## config.mk

```make
export PLATFORM = ihp-sg13g2
export DESIGN_NAME = cn_msg_gen
export DESIGN_NICKNAME = d
export VERILOG_FILES = /design/src/rtl/cn_msg_gen_pkg.sv /design/src/rtl/cn_msg_sign_mag.sv /design/src/rtl/cn_msg_gen.sv
export SDC_FILE = /design/constraint.sdc
export NUM_CORES = 1
export LEC_CHECK = 0
export ABC_AREA = 1
export BUFFER_PORTS_ARGS = -buffer_cell sg13g2_buf_4
export CELL_PAD_IN_SITES_DETAIL_PLACEMENT = 1
export CELL_PAD_IN_SITES_GLOBAL_PLACEMENT = 1
export CORE_MARGIN = 17
export CORE_UTILIZATION = 40
export CTS_BUF_LIST = sg13g2_buf_2
export DETAILED_ROUTE_END_ITERATION = 8
export GPL_TIMING_DRIVEN = 0
export PLACE_DENSITY_LB_ADDON = 0.05
export SLEW_MARGIN = 20
export SYNTH_ARGS = -nofsm -noshare
export SYNTH_HDL_FRONTEND = slang
export SYNTH_SLANG_ARGS = --single-unit
```

## constraint.sdc

```tcl
create_clock -name clk -period 1.8 [get_ports clk]
set_clock_uncertainty 0.2 [all_clocks]
set_input_delay 0.09 -clock clk [delete_from_list [all_inputs] [get_ports clk]]
set_output_delay 0.09 -clock clk [all_outputs]
set_load 0.03 [all_outputs]
```

## src/rtl/cn_msg_gen_pkg.sv

```systemverilog
// Shared decoder definitions for check-node message generation.
// Holds the FSM encoding, the message width and the offset-correction helper.
package cn_msg_gen_pkg;

    localparam int unsigned CN_DATA_WIDTH = 6;

    typedef enum logic {
        IDLE = 1'b0,
        EMIT = 1'b1
    } cn_state_t;

    // Offset min-sum correction: subtract and clamp at zero.
    function automatic int unsigned sat_offset(input int unsigned mag, input int unsigned offset);
        return (mag > offset) ? mag - offset : 32'd0;
    endfunction

endpackage

```

## src/rtl/cn_msg_sign_mag.sv

```systemverilog
// Sign/magnitude to two's-complement formatter for decoder messages.
module cn_msg_sign_mag
    import cn_msg_gen_pkg::*;
#(
    parameter int unsigned DATA_WIDTH = CN_DATA_WIDTH
) (
    input  logic [DATA_WIDTH-1:0] mag,
    input  logic                  sign,
    output logic [DATA_WIDTH-1:0] value
);

    always_comb begin
        value = sign ? ('0 - mag) : mag;
    end

endmodule

```

## src/rtl/cn_msg_gen.sv

```systemverilog
// Check-node message generator: expands min1/min2/index/sign state into one
// signed check-to-variable message per edge over a valid/ready stream.
module cn_msg_gen
    import cn_msg_gen_pkg::*;
#(
    parameter int unsigned DATA_WIDTH = CN_DATA_WIDTH,
    parameter int unsigned SIZE       = 8,
    parameter int unsigned OFFSET     = 0
) (
    input  logic                  clk,
    input  logic                  rst_n,
    input  logic                  in_valid,
    output logic                  in_ready,
    input  logic [DATA_WIDTH-1:0] min_value1,
    input  logic [DATA_WIDTH-1:0] min_value2,
    input  logic [DATA_WIDTH-1:0] min_index1,
    input  logic [SIZE-1:0]       sign_vec,
    output logic                  out_valid,
    input  logic                  out_ready,
    output logic [DATA_WIDTH-1:0] out_index,
    output logic [DATA_WIDTH-1:0] out_value,
    output logic                  busy,
    output logic                  done
);

    localparam logic [DATA_WIDTH-1:0] LAST_IDX = DATA_WIDTH'(SIZE - 1);

    cn_state_t state_q, state_d;

    logic [DATA_WIDTH-1:0] m1_q, m2_q, idx1_q;
    logic [SIZE-1:0]       sign_q;
    logic                  parity_q;

    logic                  load, accept, last;
    logic [DATA_WIDTH-1:0] ld_m1, ld_m2;
    logic [DATA_WIDTH-1:0] src_m1, src_m2, src_idx1;
    logic [SIZE-1:0]       src_sign;
    logic                  src_parity;
    logic [DATA_WIDTH-1:0] edge_idx, edge_mag, edge_value;
    logic                  edge_bit, edge_sign;

    assign in_ready = (state_q == IDLE);
    assign busy     = (state_q == EMIT);

    assign ld_m1 = DATA_WIDTH'(sat_offset(32'(min_value1), OFFSET));
    assign ld_m2 = DATA_WIDTH'(sat_offset(32'(min_value2), OFFSET));

    always_ff @(posedge clk or negedge rst_n) begin
        if (!rst_n) begin
            state_q <= IDLE;
        end else begin
            state_q <= state_d;
        end
    end

    always_comb begin
        state_d = state_q;
        load    = 1'b0;
        accept  = 1'b0;
        last    = 1'b0;
        case (state_q)
            IDLE: begin
                if (in_valid) begin
                    load    = 1'b1;
                    state_d = EMIT;
                end
            end
            EMIT: begin
                if (out_valid && out_ready) begin
                    accept = 1'b1;
                    if (out_index == LAST_IDX) begin
                        last    = 1'b1;
                        state_d = IDLE;
                    end
                end
            end
            default: state_d = IDLE;
        endcase
    end

    // The first beat is formatted straight from the load inputs so it is
    // registered on the handshake edge; later beats use the captured state.
    always_comb begin
        src_m1     = m1_q;
        src_m2     = m2_q;
        src_idx1   = idx1_q;
        src_sign   = sign_q;
        src_parity = parity_q;
        edge_idx   = out_index + DATA_WIDTH'(1);
        if (load) begin
            src_m1     = ld_m1;
            src_m2     = ld_m2;
            src_idx1   = min_index1;
            src_sign   = sign_vec;
            src_parity = ^sign_vec;
            edge_idx   = '0;
        end
        edge_mag = (edge_idx == src_idx1) ? src_m2 : src_m1;
        edge_bit = 1'b0;
        for (int unsigned i = 0; i < SIZE; i++) begin
            if (edge_idx == DATA_WIDTH'(i)) begin
                edge_bit = src_sign[i];
            end
        end
        edge_sign = src_parity ^ edge_bit;
    end

    cn_msg_sign_mag #(
        .DATA_WIDTH(DATA_WIDTH)
    ) u_fmt (
        .mag   (edge_mag),
        .sign  (edge_sign),
        .value (edge_value)
    );

    always_ff @(posedge clk or negedge rst_n) begin
        if (!rst_n) begin
            m1_q      <= '0;
            m2_q      <= '0;
            idx1_q    <= '0;
            sign_q    <= '0;
            parity_q  <= 1'b0;
            out_valid <= 1'b0;
            out_index <= '0;
            out_value <= '0;
            done      <= 1'b0;
        end else begin
            done <= last;
            if (load) begin
                m1_q      <= ld_m1;
                m2_q      <= ld_m2;
                idx1_q    <= min_index1;
                sign_q    <= sign_vec;
                parity_q  <= ^sign_vec;
                out_valid <= 1'b1;
                out_index <= '0;
                out_value <= edge_value;
            end else if (last) begin
                out_valid <= 1'b0;
            end else if (accept) begin
                out_index <= edge_idx;
                out_value <= edge_value;
            end
        end
    end

endmodule

```

After elaboration in Yosys (flattened, before gate mapping)
Cells that the tools add are included.
- eq/ne operators: 10
- bitwise logic cells: 2
- order comparisons: 2
- multiplexer cells: 36
- reduce and logical (&&, ||, !) cells: 6
- add/subtract/negate cells: 2
- operator list (cell ; number):
    2-to-1 mux 6 bit ; 14
    equality test 6 x 3 -> 1 bit (second input constant) ; 5
    2-to-1 mux 1 bit ; 20
    equality test 6 x 2 -> 1 bit (second input constant) ; 2
    > comparator 6 x 1 -> 1 bit (second input constant) ; 2
    2-to-1 mux 8 bit ; 1
    XOR reduction 8 bit ; 1
    adder 6 x 1 -> 6 bit (second input constant) ; 1
    equality test 6 x 1 -> 1 bit (second input constant) ; 1
    equality test 6 bit ; 1
    zero test 6 bit ; 1
    subtractor 1 x 6 -> 6 bit (first input constant) ; 1
    nonzero test 2 bit ; 2
    != test 2 bit (second input constant) ; 1
    one-hot mux 1 bit (2 select lines) ; 1
    AND reduction 2 bit ; 1
    logical AND 1 bit ; 1
    inverter 1 bit ; 1
    XOR 1 bit ; 1
- bits of input ports: 30
- logic and storage cells: 68
- register bits: 42
- output and inout bits: 16

Logic depth before layout (Yosys ltp)
Gate-level depths: netlist (run 1).
- depth in word-level cells: 17
- mapped depth: 20
- mapped depth without buffers: 19

Modules after synthesis
From an unflattened synthesis (run 1), not the netlist that was laid out.
- cells, all modules: 246
- area, all modules: 4040.7 sq um
- by module, submodules not included (module ; cells each ; times used ; seq. area each (sq um) ; area each (sq um)):
    cn_msg_gen ; 223 ; 1 ; 2057.5 ; 3842.9
    cn_msg_sign_mag ; 23 ; 1 ; 0.0 ; 197.8

Worst setup path before layout (run 1)
No wires, ideal clock.
- kind: reg-to-reg
- from: register out_index[1]
- to: register out_value[5]
- data arrival time: 1651 ps
- required time: 1481 ps
- slack: -171 ps
- stages on the path, launching flop included: 17
- buffers on the path: 1
- library setup time: 119 ps
- period minus slack after synthesis: 1971 ps
- cell sequence: dfrbpq_1 -> nand3_1 -> nor2b_1 -> nand2_1 -> xnor2_1 -> nand2_1 -> nand2_1 -> nand2_1 -> nand2_2 -> buf_4 -> nand2_1 -> o21ai_1 -> nand3_1 -> o21ai_1 -> nand2_1 -> nand3_1 -> nand2_1
- cells in the longest elaborated chain, start to end: 16
- elaborated cells on any way between the ends: 32
- those cells by class: 2 x add/sub; 10 x eq/ne; 17 x mux; 1 x bitwise; 2 x reduce/logical
- ends and longest elaborated chain (element ; RTL line ; RTL):
    start: declaration ; cn_msg_gen.sv:20 ; output logic [DATA_WIDTH-1:0] out_index,
    start signal: assignment ; cn_msg_gen.sv:141 ; out_index <= edge_idx;
    adder 6 x 1 -> 6 bit ; cn_msg_gen.sv:89 ; edge_idx = out_index + DATA_WIDTH'(1);
    2-to-1 mux 6 bit ; cn_msg_gen.sv:90 ; if (load) begin
    zero test 6 bit ; cn_msg_gen.sv:101 ; if (edge_idx == DATA_WIDTH'(i)) begin
    2-to-1 mux 1 bit (8 in series) ; cn_msg_gen.sv:101 ;
    XOR 1 bit ; cn_msg_gen.sv:105 ; edge_sign = src_parity ^ edge_bit;
    2-to-1 mux 6 bit ; cn_msg_sign_mag.sv:13 ; value = sign ? ('0 - mag) : mag;
    2-to-1 mux 6 bit ; cn_msg_gen.sv:140 ; end else if (accept) begin
    2-to-1 mux 6 bit ; cn_msg_gen.sv:138 ; end else if (last) begin
    2-to-1 mux 6 bit ; cn_msg_gen.sv:129 ; if (load) begin
    end signal: assignment ; cn_msg_gen.sv:137 ; out_value <= edge_value;
    end signal: assignment ; cn_msg_gen.sv:142 ; out_value <= edge_value;
    end: declaration ; cn_msg_gen.sv:21 ; output logic [DATA_WIDTH-1:0] out_value,
Parallel ways exist; a longest one is shown, timed or not. The select of a mux whose other input is x is not followed.
A chain may end at the register's enable or synchronous reset.

Worst setup path in the final report (run 1)
- from: register out_index[0]
- to: register out_value[5]
The elaborated chain is that of the path after synthesis.

==> results of run 1 <==
## cells in the mapped netlist (all sizes together), types with 3 or more instances
| cell type | instances |
|---|---|
| a21oi | 10 |
| buf | 8 |
| dfrbpq | 42 |
| inv | 27 |
| mux2 | 11 |
| nand2 | 52 |
| nand2b | 16 |
| nand3 | 22 |
| nor2 | 16 |
| nor3 | 4 |
| o21ai | 26 |
| xnor2 | 12 |
| xor2 | 3 |
## cells by family after synthesis
logic type | after synthesis | share of synthesized area
AOI/OAI and AO/OA | 39 | 0.0902
DFF | 42 | 0.511
and+or+nand+nor | 115 | 0.232
buffers and inverters | 35 | 0.0627
muxes | 11 | 0.0496
xor gates and xnor gates | 15 | 0.0541
## stage by stage
stage	setup WS, ns	power [mW]	cells	hold slack [ns]	setup TNS (ns)
after floorplan	-0.0825	3.05	257	-0.0130	-0.119
after global placement	-0.417	3.51	302	0.0936	-1.40
after detailed placement	-1.07	3.56	317	0.0885	-10.66
after CTS	-0.285	4.34	413	0.00715	-1.32
after global routing	-0.543	4.77	416	0.0136	-2.88
final	-0.368	4.45	416	0.0354	-1.87
## area by class of cell
| type | instances | area (µm²) | share of cell area |
|---|---|---|---|
| Timing Repair Buffer | 144 | 1870 | 0.302 |
| Buffer | 8 | 161 | 0.0261 |
| Sequential cell | 42 | 2060 | 0.334 |
| Inverter | 27 | 154 | 0.0250 |
| Clock inverter | 6 | 32.7 | 0.00529 |
| Multi-Input combinational cell | 180 | 1820 | 0.294 |
| Clock buffer | 9 | 81.6 | 0.0132 |
## critical path, cell delays in order (launching register included)
cell      delay, ns
dfrbpq_2       0.23
nand3_1        0.19
buf_2          0.14
o21ai_1        0.11
nand3_1        0.14
xnor2_1        0.13
nor2_2         0.10
nand2_2        0.08
buf_8          0.10
buf_8          0.07
o21ai_1        0.12
nand3_1        0.17
o21ai_1        0.13
nand2_1        0.07
nand3_1        0.04
nand2_1        0.04
## worst max path at each step
stage	end	start	slack (ns)	cells after the start
6_report	out_value[5]	out_index[0]	-0.37	15
5_1_grt	out_value[5]	out_index[1]	-0.54	15
4_1_cts	out_value[5]	busy	-0.29	18
3_5_place_dp	out_value[5]	busy	-1.07	20
3_3_place_gp	out_value[5]	busy	-0.42	16
2_1_floorplan	out_value[5]	busy	-0.08	15
## registers in the layout (all words and copies together), names as in the netlist
signal	count
busy	1
sign_q	8
m1_q	6
m2_q	6
parity_q	1
out_index	6
done	1
out_valid	1
out_value	6
idx1_q	6
## repair_timing
item	CTS	global route
pin swaps	22	16
endpoints found under the setup margin	29	12
cloned	0	0
setup buffers	55	5
resized for setup	47	12
hold buffers	31	0
endpoints found under the hold margin	31	0
## per-layer routing
metal / GRT usage / wire length, µm / vias up
Metal3: 0.125 / 4170 / 42
Metal4: 0.00236 / 249 / 0
Metal1: - / - / 1185
Metal2: 0.224 / 5840 / 1033
Metal5: 0 / 0 / -
## power breakdown
group,internal (mW),switching (mW)
logic,1.03,1.16
registers,1.83,0.115
clock network,0.109,0.217
==> metrics.cfg, run 1 <==
[run_status]
status=finished with violations
violations=setup timing

[sta]
drv_fanout=0
slew_headroom=0.905
finalHoldViolCount=0
worst_slack_ns=-0.368
slew_violations=0
timing.final.crit_share=1.20
worst_pin_slew_ns=0.239
setup_viol=6
clock.fmax_ghz=0.461
rsz0062_at_grt=true
layout_min_cycle_time_ns=2.17

[clocking]
cts_tree=done
clockRootBuffer=buf_2
clkSlewWorstSetupHoldPaths_ns=0.08
numCtsBuffers=9
cts_sinks=42
clock_latency_ns=0.26
cts_htree_levels=3
clk_path_buf_depth=2

[synth]
ys_seq_elements=42
yosysSeqAreaShare=0.511
syn-num-nets=287
ys_top_cells_by_area=dfrbpq_1, nand2_1, o21ai_1
synth_top_area_frac=0.511
synth_flop_cell=dfrbpq_1
yosysTopAreaCell=dfrbpq_1
yosys_warnings=1
netlist_instances=257
synth_cell_types=24
netlist_area_um2=4020
synth_area_per_cell_um2=15.7

[critical_path]
worstReg2RegEnd=out_value[5]
reg2reg_from=out_index[0]
cp.arrival_ns=2.11
required_ns=1.75
end_kind=register
crit_type=register to register
r2r_cells=15
r2r_setup_slack_ns=-0.37
start_kind=register
cp_max_fo=5

[pwr]
vdd.ir_drop.worst_uv=5380
leakage_nw=236
powerDensity_nw_per_um2=721

[global_routing]
grt_start_max_net_pins=9
antenna_found_initial=0
grt_overflow_total=0
track_usage=0.0847
grt_pass1_wl_um=16800
grt_pass1_vias=2526

[die]
ios=46
die_w_um=134
start_util=0.410
num_rows=26
design.die.area_um2=18000
nWellTaps=0
core_region_area_um2=9810
die_y_um=134

[flow_run]
maxCapViolCount=0

[placed_design]
placed_area_um2=4820
detailed_place_hpwl_um=6560
gp_congestion=0.462
io_buffers=45

[detailed_routing]
totalWireLength_um=10300
first_iter_violations=126
wl_per_cell_um=24.7
drc=0
vias=2260
postRouteAntennaNets=0
dr.pass1.iters=4
post_drt_via_cell_ratio=5.43

[hold_path]
min_path_type=input pin to register
hold_path_end=out_valid
min_path_cells=5
worstHoldStart=in_valid

[cells_and_area]
final_nets=442
diodes=0
fillerInstances=648
final_util=0.630
area_growth_pct=53.5
fin_area_um2=6180
final_common_cell=buf_1
mostFrequentLayoutCells=buf_1, buf_4, dfrbpq_1
final_layout_size_suffix_gt1_frac=0.269

(Power assumes the default switching activity.)
==> inputs of run 2 (changes only) <==
--- a/config.mk
+++ b/config.mk
@@ -15,6 +15,7 @@
 export DETAILED_ROUTE_END_ITERATION = 8
 export GPL_TIMING_DRIVEN = 0
 export PLACE_DENSITY_LB_ADDON = 0.05
+export REMOVE_ABC_BUFFERS = 1
 export SLEW_MARGIN = 20
 export SYNTH_ARGS = -nofsm -noshare
 export SYNTH_HDL_FRONTEND = slang
==> metrics.cfg, run 2 (synthesis results as in run 1) <==
[run_status]
status=finished with violations  ; unchanged
violations=setup timing  ; unchanged

[critical_path]
cpPeakStageDelay_ns=0.21  ; was 0.23 ns
crit_path_frequent_cell=nand2_2  ; was nand3_1
reg2reg_from=busy  ; was out_index[0]
worstReg2RegEnd=out_value[4]  ; was out_value[5]
crit_type=register to register  ; unchanged
r2r_setup_slack_ns=-0.43  ; was -0.37 ns
crit_chain=inv_4 -> nand2_2 -> buf_8 -> buf_16 -> buf_16 -> o21ai_1 -> buf_1 -> nand3_1 -> nand2_2 -> nand2_2 -> nor2_2 -> nand2_2 -> buf_8 -> buf_2 -> nand2_2 -> nand2_2 -> nand2_2 -> nor3_2 -> o21ai_1 -> nand3_1 -> o21ai_1  ; was nand3_1 -> buf_2 -> o21ai_1 -> nand3_1 -> xnor2_1 -> nor2_2 -> nand2_2 -> buf_8 -> buf_8 -> o21ai_1 -> nand3_1 -> o21ai_1 -> nand2_1 -> nand3_1 -> nand2_1
crit_path_top_delay_cell=dfrbpq_2  ; unchanged
start_kind=register  ; unchanged
r2r_cells=21  ; was 15
end_kind=register  ; unchanged
cp_max_fo=5  ; unchanged
cp.arrival_ns=2.17  ; was 2.11 ns
required_ns=1.74  ; was 1.75 ns

[cells_and_area]
final_common_cell=buf_1  ; unchanged
final_nets=433  ; was 442
largest_reg_flops=8  ; unchanged
mostFrequentLayoutCells=buf_1, buf_4, dfrbpq_1  ; unchanged
area_growth_pct=49.5  ; was 53.5%
fillerInstances=662  ; was 648
final_util=0.613  ; was 0.630
top_register=sign_q  ; unchanged
diodes=0  ; unchanged
final_layout_size_suffix_gt1_frac=0.275  ; was 0.269

[sta]
drv_fanout=0  ; unchanged
timing.final.crit_share=1.24  ; was 1.20
rsz0062_at_grt=true  ; unchanged
layout_min_cycle_time_ns=2.23  ; was 2.17 ns
slew_headroom=0.899  ; was 0.905
finalHoldViolCount=0  ; unchanged
setup_viol=7  ; was 6
slew_violations=0  ; unchanged
worst_pin_slew_ns=0.253  ; was 0.239 ns
worst_slack_ns=-0.425  ; was -0.368 ns
clock.fmax_ghz=0.449  ; was 0.461 GHz

[placed_design]
gp_congestion=0.480  ; was 0.462
io_buffers=45  ; unchanged
detailed_place_hpwl_um=6460  ; was 6560 µm
place_ws_ns=-1.01  ; was -1.07 ns

[pwr]
seq_power_share=0.449  ; was 0.436
power_frac_clock=0.077  ; was 0.073
power_frac_comb=0.474  ; was 0.490
netSwitchingPower_mw=1.45  ; was 1.49 mW
powerDensity_nw_per_um2=722  ; was 721 nW/µm²
vdd.ir_drop.worst_uv=7620  ; was 5380 µV
switching_share=0.335  ; was 0.334
leakage_nw=244  ; was 236 nW
p_int_mw=2.89  ; was 2.96 mW

[detailed_routing]
vias=2168  ; was 2,260
first_iter_violations=117  ; was 126
totalWireLength_um=9850  ; was 10,300 µm
dr.pass1.iters=4  ; unchanged
post_drt_via_cell_ratio=5.33  ; was 5.43
wl_per_cell_um=24.2  ; was 24.7 µm
postRouteAntennaNets=0  ; unchanged
drc=0  ; unchanged

[global_routing]
antenna_found_initial=0  ; unchanged
grtUsagemetal2=0.212  ; was 0.224
grt_pass1_wl_um=15800  ; was 16,800 µm
grt_util_metal3=0.117  ; was 0.125
grt_pass1_vias=2429  ; was 2,526
track_usage=0.0802  ; was 0.0847
use_metal4=0.00340  ; was 0.00236
grt_start_max_net_pins=9  ; unchanged
busiest_layer=Metal2  ; unchanged
grt_overflow_total=0  ; unchanged

[clocking]
clk_path_buf_depth=2  ; unchanged
cts_sinks=42  ; unchanged
clkSlewWorstSetupHoldPaths_ns=0.08  ; about the same
clockRootBuffer=buf_2  ; unchanged
cts_htree_levels=3  ; unchanged
cts_tree=done  ; unchanged
numCtsBuffers=9  ; unchanged
clock_latency_ns=0.26  ; about the same

[flow_run]
maxCapViolCount=0  ; unchanged

[die]
die_y_um=134  ; unchanged
die_w_um=134  ; unchanged
design.die.area_um2=18000  ; unchanged
ios=46  ; unchanged
nWellTaps=0  ; unchanged
num_rows=26  ; unchanged
start_util=0.410  ; unchanged
core_region_area_um2=9810  ; unchanged

[hold_path]
min_path_type=input pin to asynchronous set/reset pin  ; was input pin to register

==> run 2: cell types whose count changed in the layout (fill, tap and decap cells not counted) <==
cell	delta
nand2_1	-4
buf_16	-2
buf_1	-2
a21oi_1	-1
buf_2	-2
nor2b_2	+1
nor2b_1	-1
nor3_1	+2
a21oi_2	+1
nor3_2	-2
dlygate4sd3_1	-3
nand2_2	+4
==> run 2: final cells by class <==
class,instances,area (µm²),area share
clock inverters,6,32.7,0.00543
inverters,27,154,0.0256
clock buffers,9,81.6,0.0136
repair buffers,143,1860,0.309
flip-flops and latches,42,2060,0.343
multi-input cells,180,1830,0.303
==> run 2: worst max-delay path by stage <==
stage / start / end / slack [ns] / depth (start not counted)
3_5_place_dp: busy / out_value[5] / -1.01 / 22
5_1_grt: busy / out_value[4] / -0.55 / 19
3_3_place_gp: busy / out_value[5] / -0.88 / 16
6_report: busy / out_value[4] / -0.43 / 21
4_1_cts: busy / out_value[5] / -0.30 / 20
2_1_floorplan: busy / out_value[5] / -0.52 / 16
==> run 2: layer usage <==
| metal | wire (µm) | up-vias |
|---|---|---|
| Metal5 | 0 | - |
| Metal4 | 170 | 0 |
| Metal3 | 3970 | 25 |
| Metal2 | 5710 | 986 |
| Metal1 | - | 1157 |
==> run 2: power by group through the flow <==
stage	Clock (mW)	Combinational, mW	Sequential [mW]
2_1_floorplan	0	0.941	2.05
3_3_place_gp	0	1.47	1.96
3_5_place_dp	0	1.54	1.97
4_1_cts	0.345	1.89	1.94
5_1_grt	0.383	2.27	1.98
6_report	0.334	2.06	1.95
==> run 2: worst max-delay path, delay by kind of cell (launching register included) <==
family / cells / cell delay [ns]
compound gates: 3 / 0.33
buf+inv: 7 / 0.55
flops: 1 / 0.21
simple gates: 11 / 0.83
==> run 2: through the flow <==
stage          setup TNS (ns)  total power [mW]  std cells  cell area, µm²  hold slack [ns]
4_1_cts                 -1.68              4.18        400            5870           0.0170
2_1_floorplan           -2.30              3.00        249            3920          -0.0130
3_5_place_dp            -4.58              3.51        314            4720           0.0925
6_report                -1.81              4.34        407            6010           0.0459
5_1_grt                 -2.88              4.63        407            6010           0.0372
3_3_place_gp            -5.22              3.43        294            4580           0.0868
==> run 2: what timing repair did <==
action,CTS,global route
pin swaps,20,17
hold endpoints to repair,30,0
setup endpoints to repair,6,7
setup buffers,46,14
hold buffers,28,0
resized for setup,48,20
==> inputs of run 3 (changes only) <==
--- a/config.mk
+++ b/config.mk
@@ -5,12 +5,11 @@
 export SDC_FILE = /design/constraint.sdc
 export NUM_CORES = 1
 export LEC_CHECK = 0
-export ABC_AREA = 1
 export BUFFER_PORTS_ARGS = -buffer_cell sg13g2_buf_4
 export CELL_PAD_IN_SITES_DETAIL_PLACEMENT = 1
 export CELL_PAD_IN_SITES_GLOBAL_PLACEMENT = 1
 export CORE_MARGIN = 17
-export CORE_UTILIZATION = 40
+export CORE_UTILIZATION = 42
 export CTS_BUF_LIST = sg13g2_buf_2
 export DETAILED_ROUTE_END_ITERATION = 8
 export GPL_TIMING_DRIVEN = 0
==> metrics.cfg, run 3 <==
[run_status]
status=finished with violations  ; unchanged
violations=setup timing  ; unchanged

[synth]
yosysTopAreaCell=dfrbpq_1  ; unchanged
netlist_instances=221  ; was 257
yosys_warnings=1  ; unchanged
yosysSeqAreaShare=0.498  ; was 0.511
yosys-top-cells-count=dfrbpq_1, mux2_1, o21ai_1  ; was nand2_1, dfrbpq_1, inv_1, o21ai_1, nand3_1
yosysMostFrequentCell=dfrbpq_1  ; was nand2_1
synth_top_area_frac=0.498  ; was 0.511
synth_cell_types=27  ; was 24
synth_area_per_cell_um2=18.7  ; was 15.7 µm²
ys_seq_elements=42  ; unchanged
netlist_area_um2=4140  ; was 4020 µm²
synth_flop_cell=dfrbpq_1  ; unchanged
ys_top_cells_by_area=dfrbpq_1, mux2_1, xnor2_1  ; was dfrbpq_1, nand2_1, o21ai_1

[pwr]
vdd.ir_drop.worst_uv=9360  ; was 7620 µV
powerDensity_nw_per_um2=733  ; was 722 nW/µm²
leakage_nw=243  ; was 244 nW

[placed_design]
detailed_place_hpwl_um=6640  ; was 6460 µm
gp_congestion=0.503  ; was 0.480
place_ws_ns=-0.385  ; was -1.01 ns
io_buffers=45  ; unchanged
placed_area_um2=4810  ; was 4720 µm²

[die]
core_region_area_um2=9340  ; was 9810 µm²
die_y_um=133  ; was 134 µm
num_rows=25  ; was 26
die_w_um=133  ; was 134 µm
ios=46  ; unchanged
design.die.area_um2=17700  ; was 18,000 µm²
start_util=0.443  ; was 0.410
nWellTaps=0  ; unchanged

[detailed_routing]
dr.pass1.iters=4  ; unchanged
postRouteAntennaNets=0  ; unchanged
first_iter_violations=106  ; was 117
route.metal3.wl_um=3700  ; was 3970 µm
drc=0  ; unchanged
dr_wl_metal4_um=79  ; was 170 µm
vias=1935  ; was 2,168
wl_per_cell_um=26.8  ; was 24.2 µm
metal2_length_um=5290  ; was 5710 µm
post_drt_via_cell_ratio=5.72  ; was 5.33
totalWireLength_um=9070  ; was 9850 µm

[sta]
finalHoldViolCount=0  ; unchanged
hold-worst-slack_ns=0.0269  ; was 0.0459 ns
setup_viol=5  ; was 7
layout_min_cycle_time_ns=1.85  ; was 2.23 ns
slew_violations=0  ; unchanged
rsz0062_at_grt=true  ; unchanged
timing.final.crit_share=1.03  ; was 1.24
slew_headroom=0.867  ; was 0.899
clock.fmax_ghz=0.540  ; was 0.449 GHz
drv_fanout=0  ; unchanged
worst_pin_slew_ns=0.333  ; was 0.253 ns
worst_slack_ns=-0.0507  ; was -0.425 ns

[flow_run]
maxCapViolCount=0  ; unchanged

[hold_path]
min_path_type=input pin to register  ; was input pin to asynchronous set/reset pin
min_path_cells=4

[critical_path]
r2r_cells=10  ; was 21
cp.arrival_ns=1.78  ; was 2.17 ns
required_ns=1.72  ; was 1.74 ns
end_kind=register  ; unchanged
crit_type=register to register  ; unchanged
cp_max_fo=7  ; was 5
start_kind=register  ; unchanged

[global_routing]
antenna_found_initial=0  ; unchanged
grt_pass1_wl_um=14400  ; was 15,800 µm
grt_overflow_total=0  ; unchanged
grt_pass1_vias=2158  ; was 2,429
track_usage=0.0727  ; was 0.0802
grt_start_max_net_pins=9  ; unchanged

[cells_and_area]
fin_area_um2=5660  ; was 6010 µm²
final_common_cell=buf_4  ; was buf_1
final_util=0.605  ; was 0.613
top_register=sign_q  ; unchanged
largest_reg_flops=8  ; unchanged
mostFrequentLayoutCells=buf_4, dfrbpq_1, mux2_1  ; was buf_1, buf_4, dfrbpq_1
area_growth_pct=36.8  ; was 49.5%
diodes=0  ; unchanged
final_nets=364  ; was 433
final_layout_size_suffix_gt1_frac=0.216  ; was 0.275

[clocking]
clkSlewWorstSetupHoldPaths_ns=0.08  ; about the same
cts_sinks=42  ; unchanged
clock_latency_ns=0.26  ; about the same
cts_htree_levels=3  ; unchanged
clockRootBuffer=buf_2  ; unchanged
numCtsBuffers=9  ; unchanged
clk_path_buf_depth=2  ; unchanged
cts_tree=done  ; unchanged

## run 3: changes by cell type after synthesis, sizes merged, moves of 6 or more
cell,before,now
nand2,52,16
inv,27,7
o21ai,26,16
nand2b,16,4
xor2,3,10
nand3,22,8
or2,0,6
mux2,11,34
## run 3: final cells by class
cell class                      instances  area (µm²)
Clock inverter                          6        32.7
Clock buffer                            9        81.6
Multi-Input combinational cell        163        1960
Sequential cell                        42        2070
Fill cell                             587        3690
Timing Repair Buffer                  111        1480
Inverter                                7        38.1
## run 3: path summary, 6_finish.rpt
path,startpoint,end,slack (ns)
min in group asynchronous,rst_n,sign_q[5],0.30
setup / recovery,out_index[1],out_value[5],-0.05
max in group asynchronous,rst_n,out_index[4],0.70
hold / removal,in_valid,parity_q,0.03
setup reg to reg,out_index[1],out_value[5],-0.05
hold reg to reg,out_value[3],out_value[3],0.10
## run 3: metal layers
layer	global-route usage	up-vias	share of wire
Metal4	0	0	0.0087
Metal5	0	-	0
Metal3	0.108	16	0.41
Metal1	-	1038	-
Metal2	0.192	881	0.58
## run 3: worst max-delay path, stage by stage (launching register included)
cell	delay, ns
dfrbpq_2	0.21
buf_8	0.07
and3_2	0.16
and3_1	0.13
o21ai_1	0.09
a221oi_1	0.21
xor2_1	0.19
buf_8	0.12
nand4_1	0.12
xor2_1	0.13
o21ai_1	0.09
## run 3: logic make-up (layout without fill, tap and decap cells)
family / Yosys count / in the layout / synth area share
compound gates: 32 / 32 / 0.0798
xor+xnor: 21 / 21 / 0.0737
flops: 42 / 42 / 0.498
simple gates: 76 / 76 / 0.163
buf+inv: 16 / 133 / 0.0364
mux: 34 / 34 / 0.149
## run 3: timing repair
item,4_1_cts,5_1_grt
pin swaps,9,7
setup buffers,10,6
hold buffers,30,2
resized for setup,17,7
setup endpoints to repair,10,9
endpoints found under the hold margin,33,2
## run 3: per-stage QoR
step           power [mW]  cells  TNS (ns)
2_1_floorplan        3.10    212     -6.33
3_3_place_gp         3.55    257    -24.60
3_5_place_dp         3.61    276     -2.06
4_1_cts              4.13    331   -0.0703
5_1_grt              4.41    338    -0.679
6_report             4.15    338    -0.147
## run 3: where the power goes
part,total [mW],internal [mW],switching [mW]
registers,2.01,1.85,0.160
logic,1.81,0.941,0.871
clock network,0.329,0.109,0.220
total,4.15,2.90,1.25
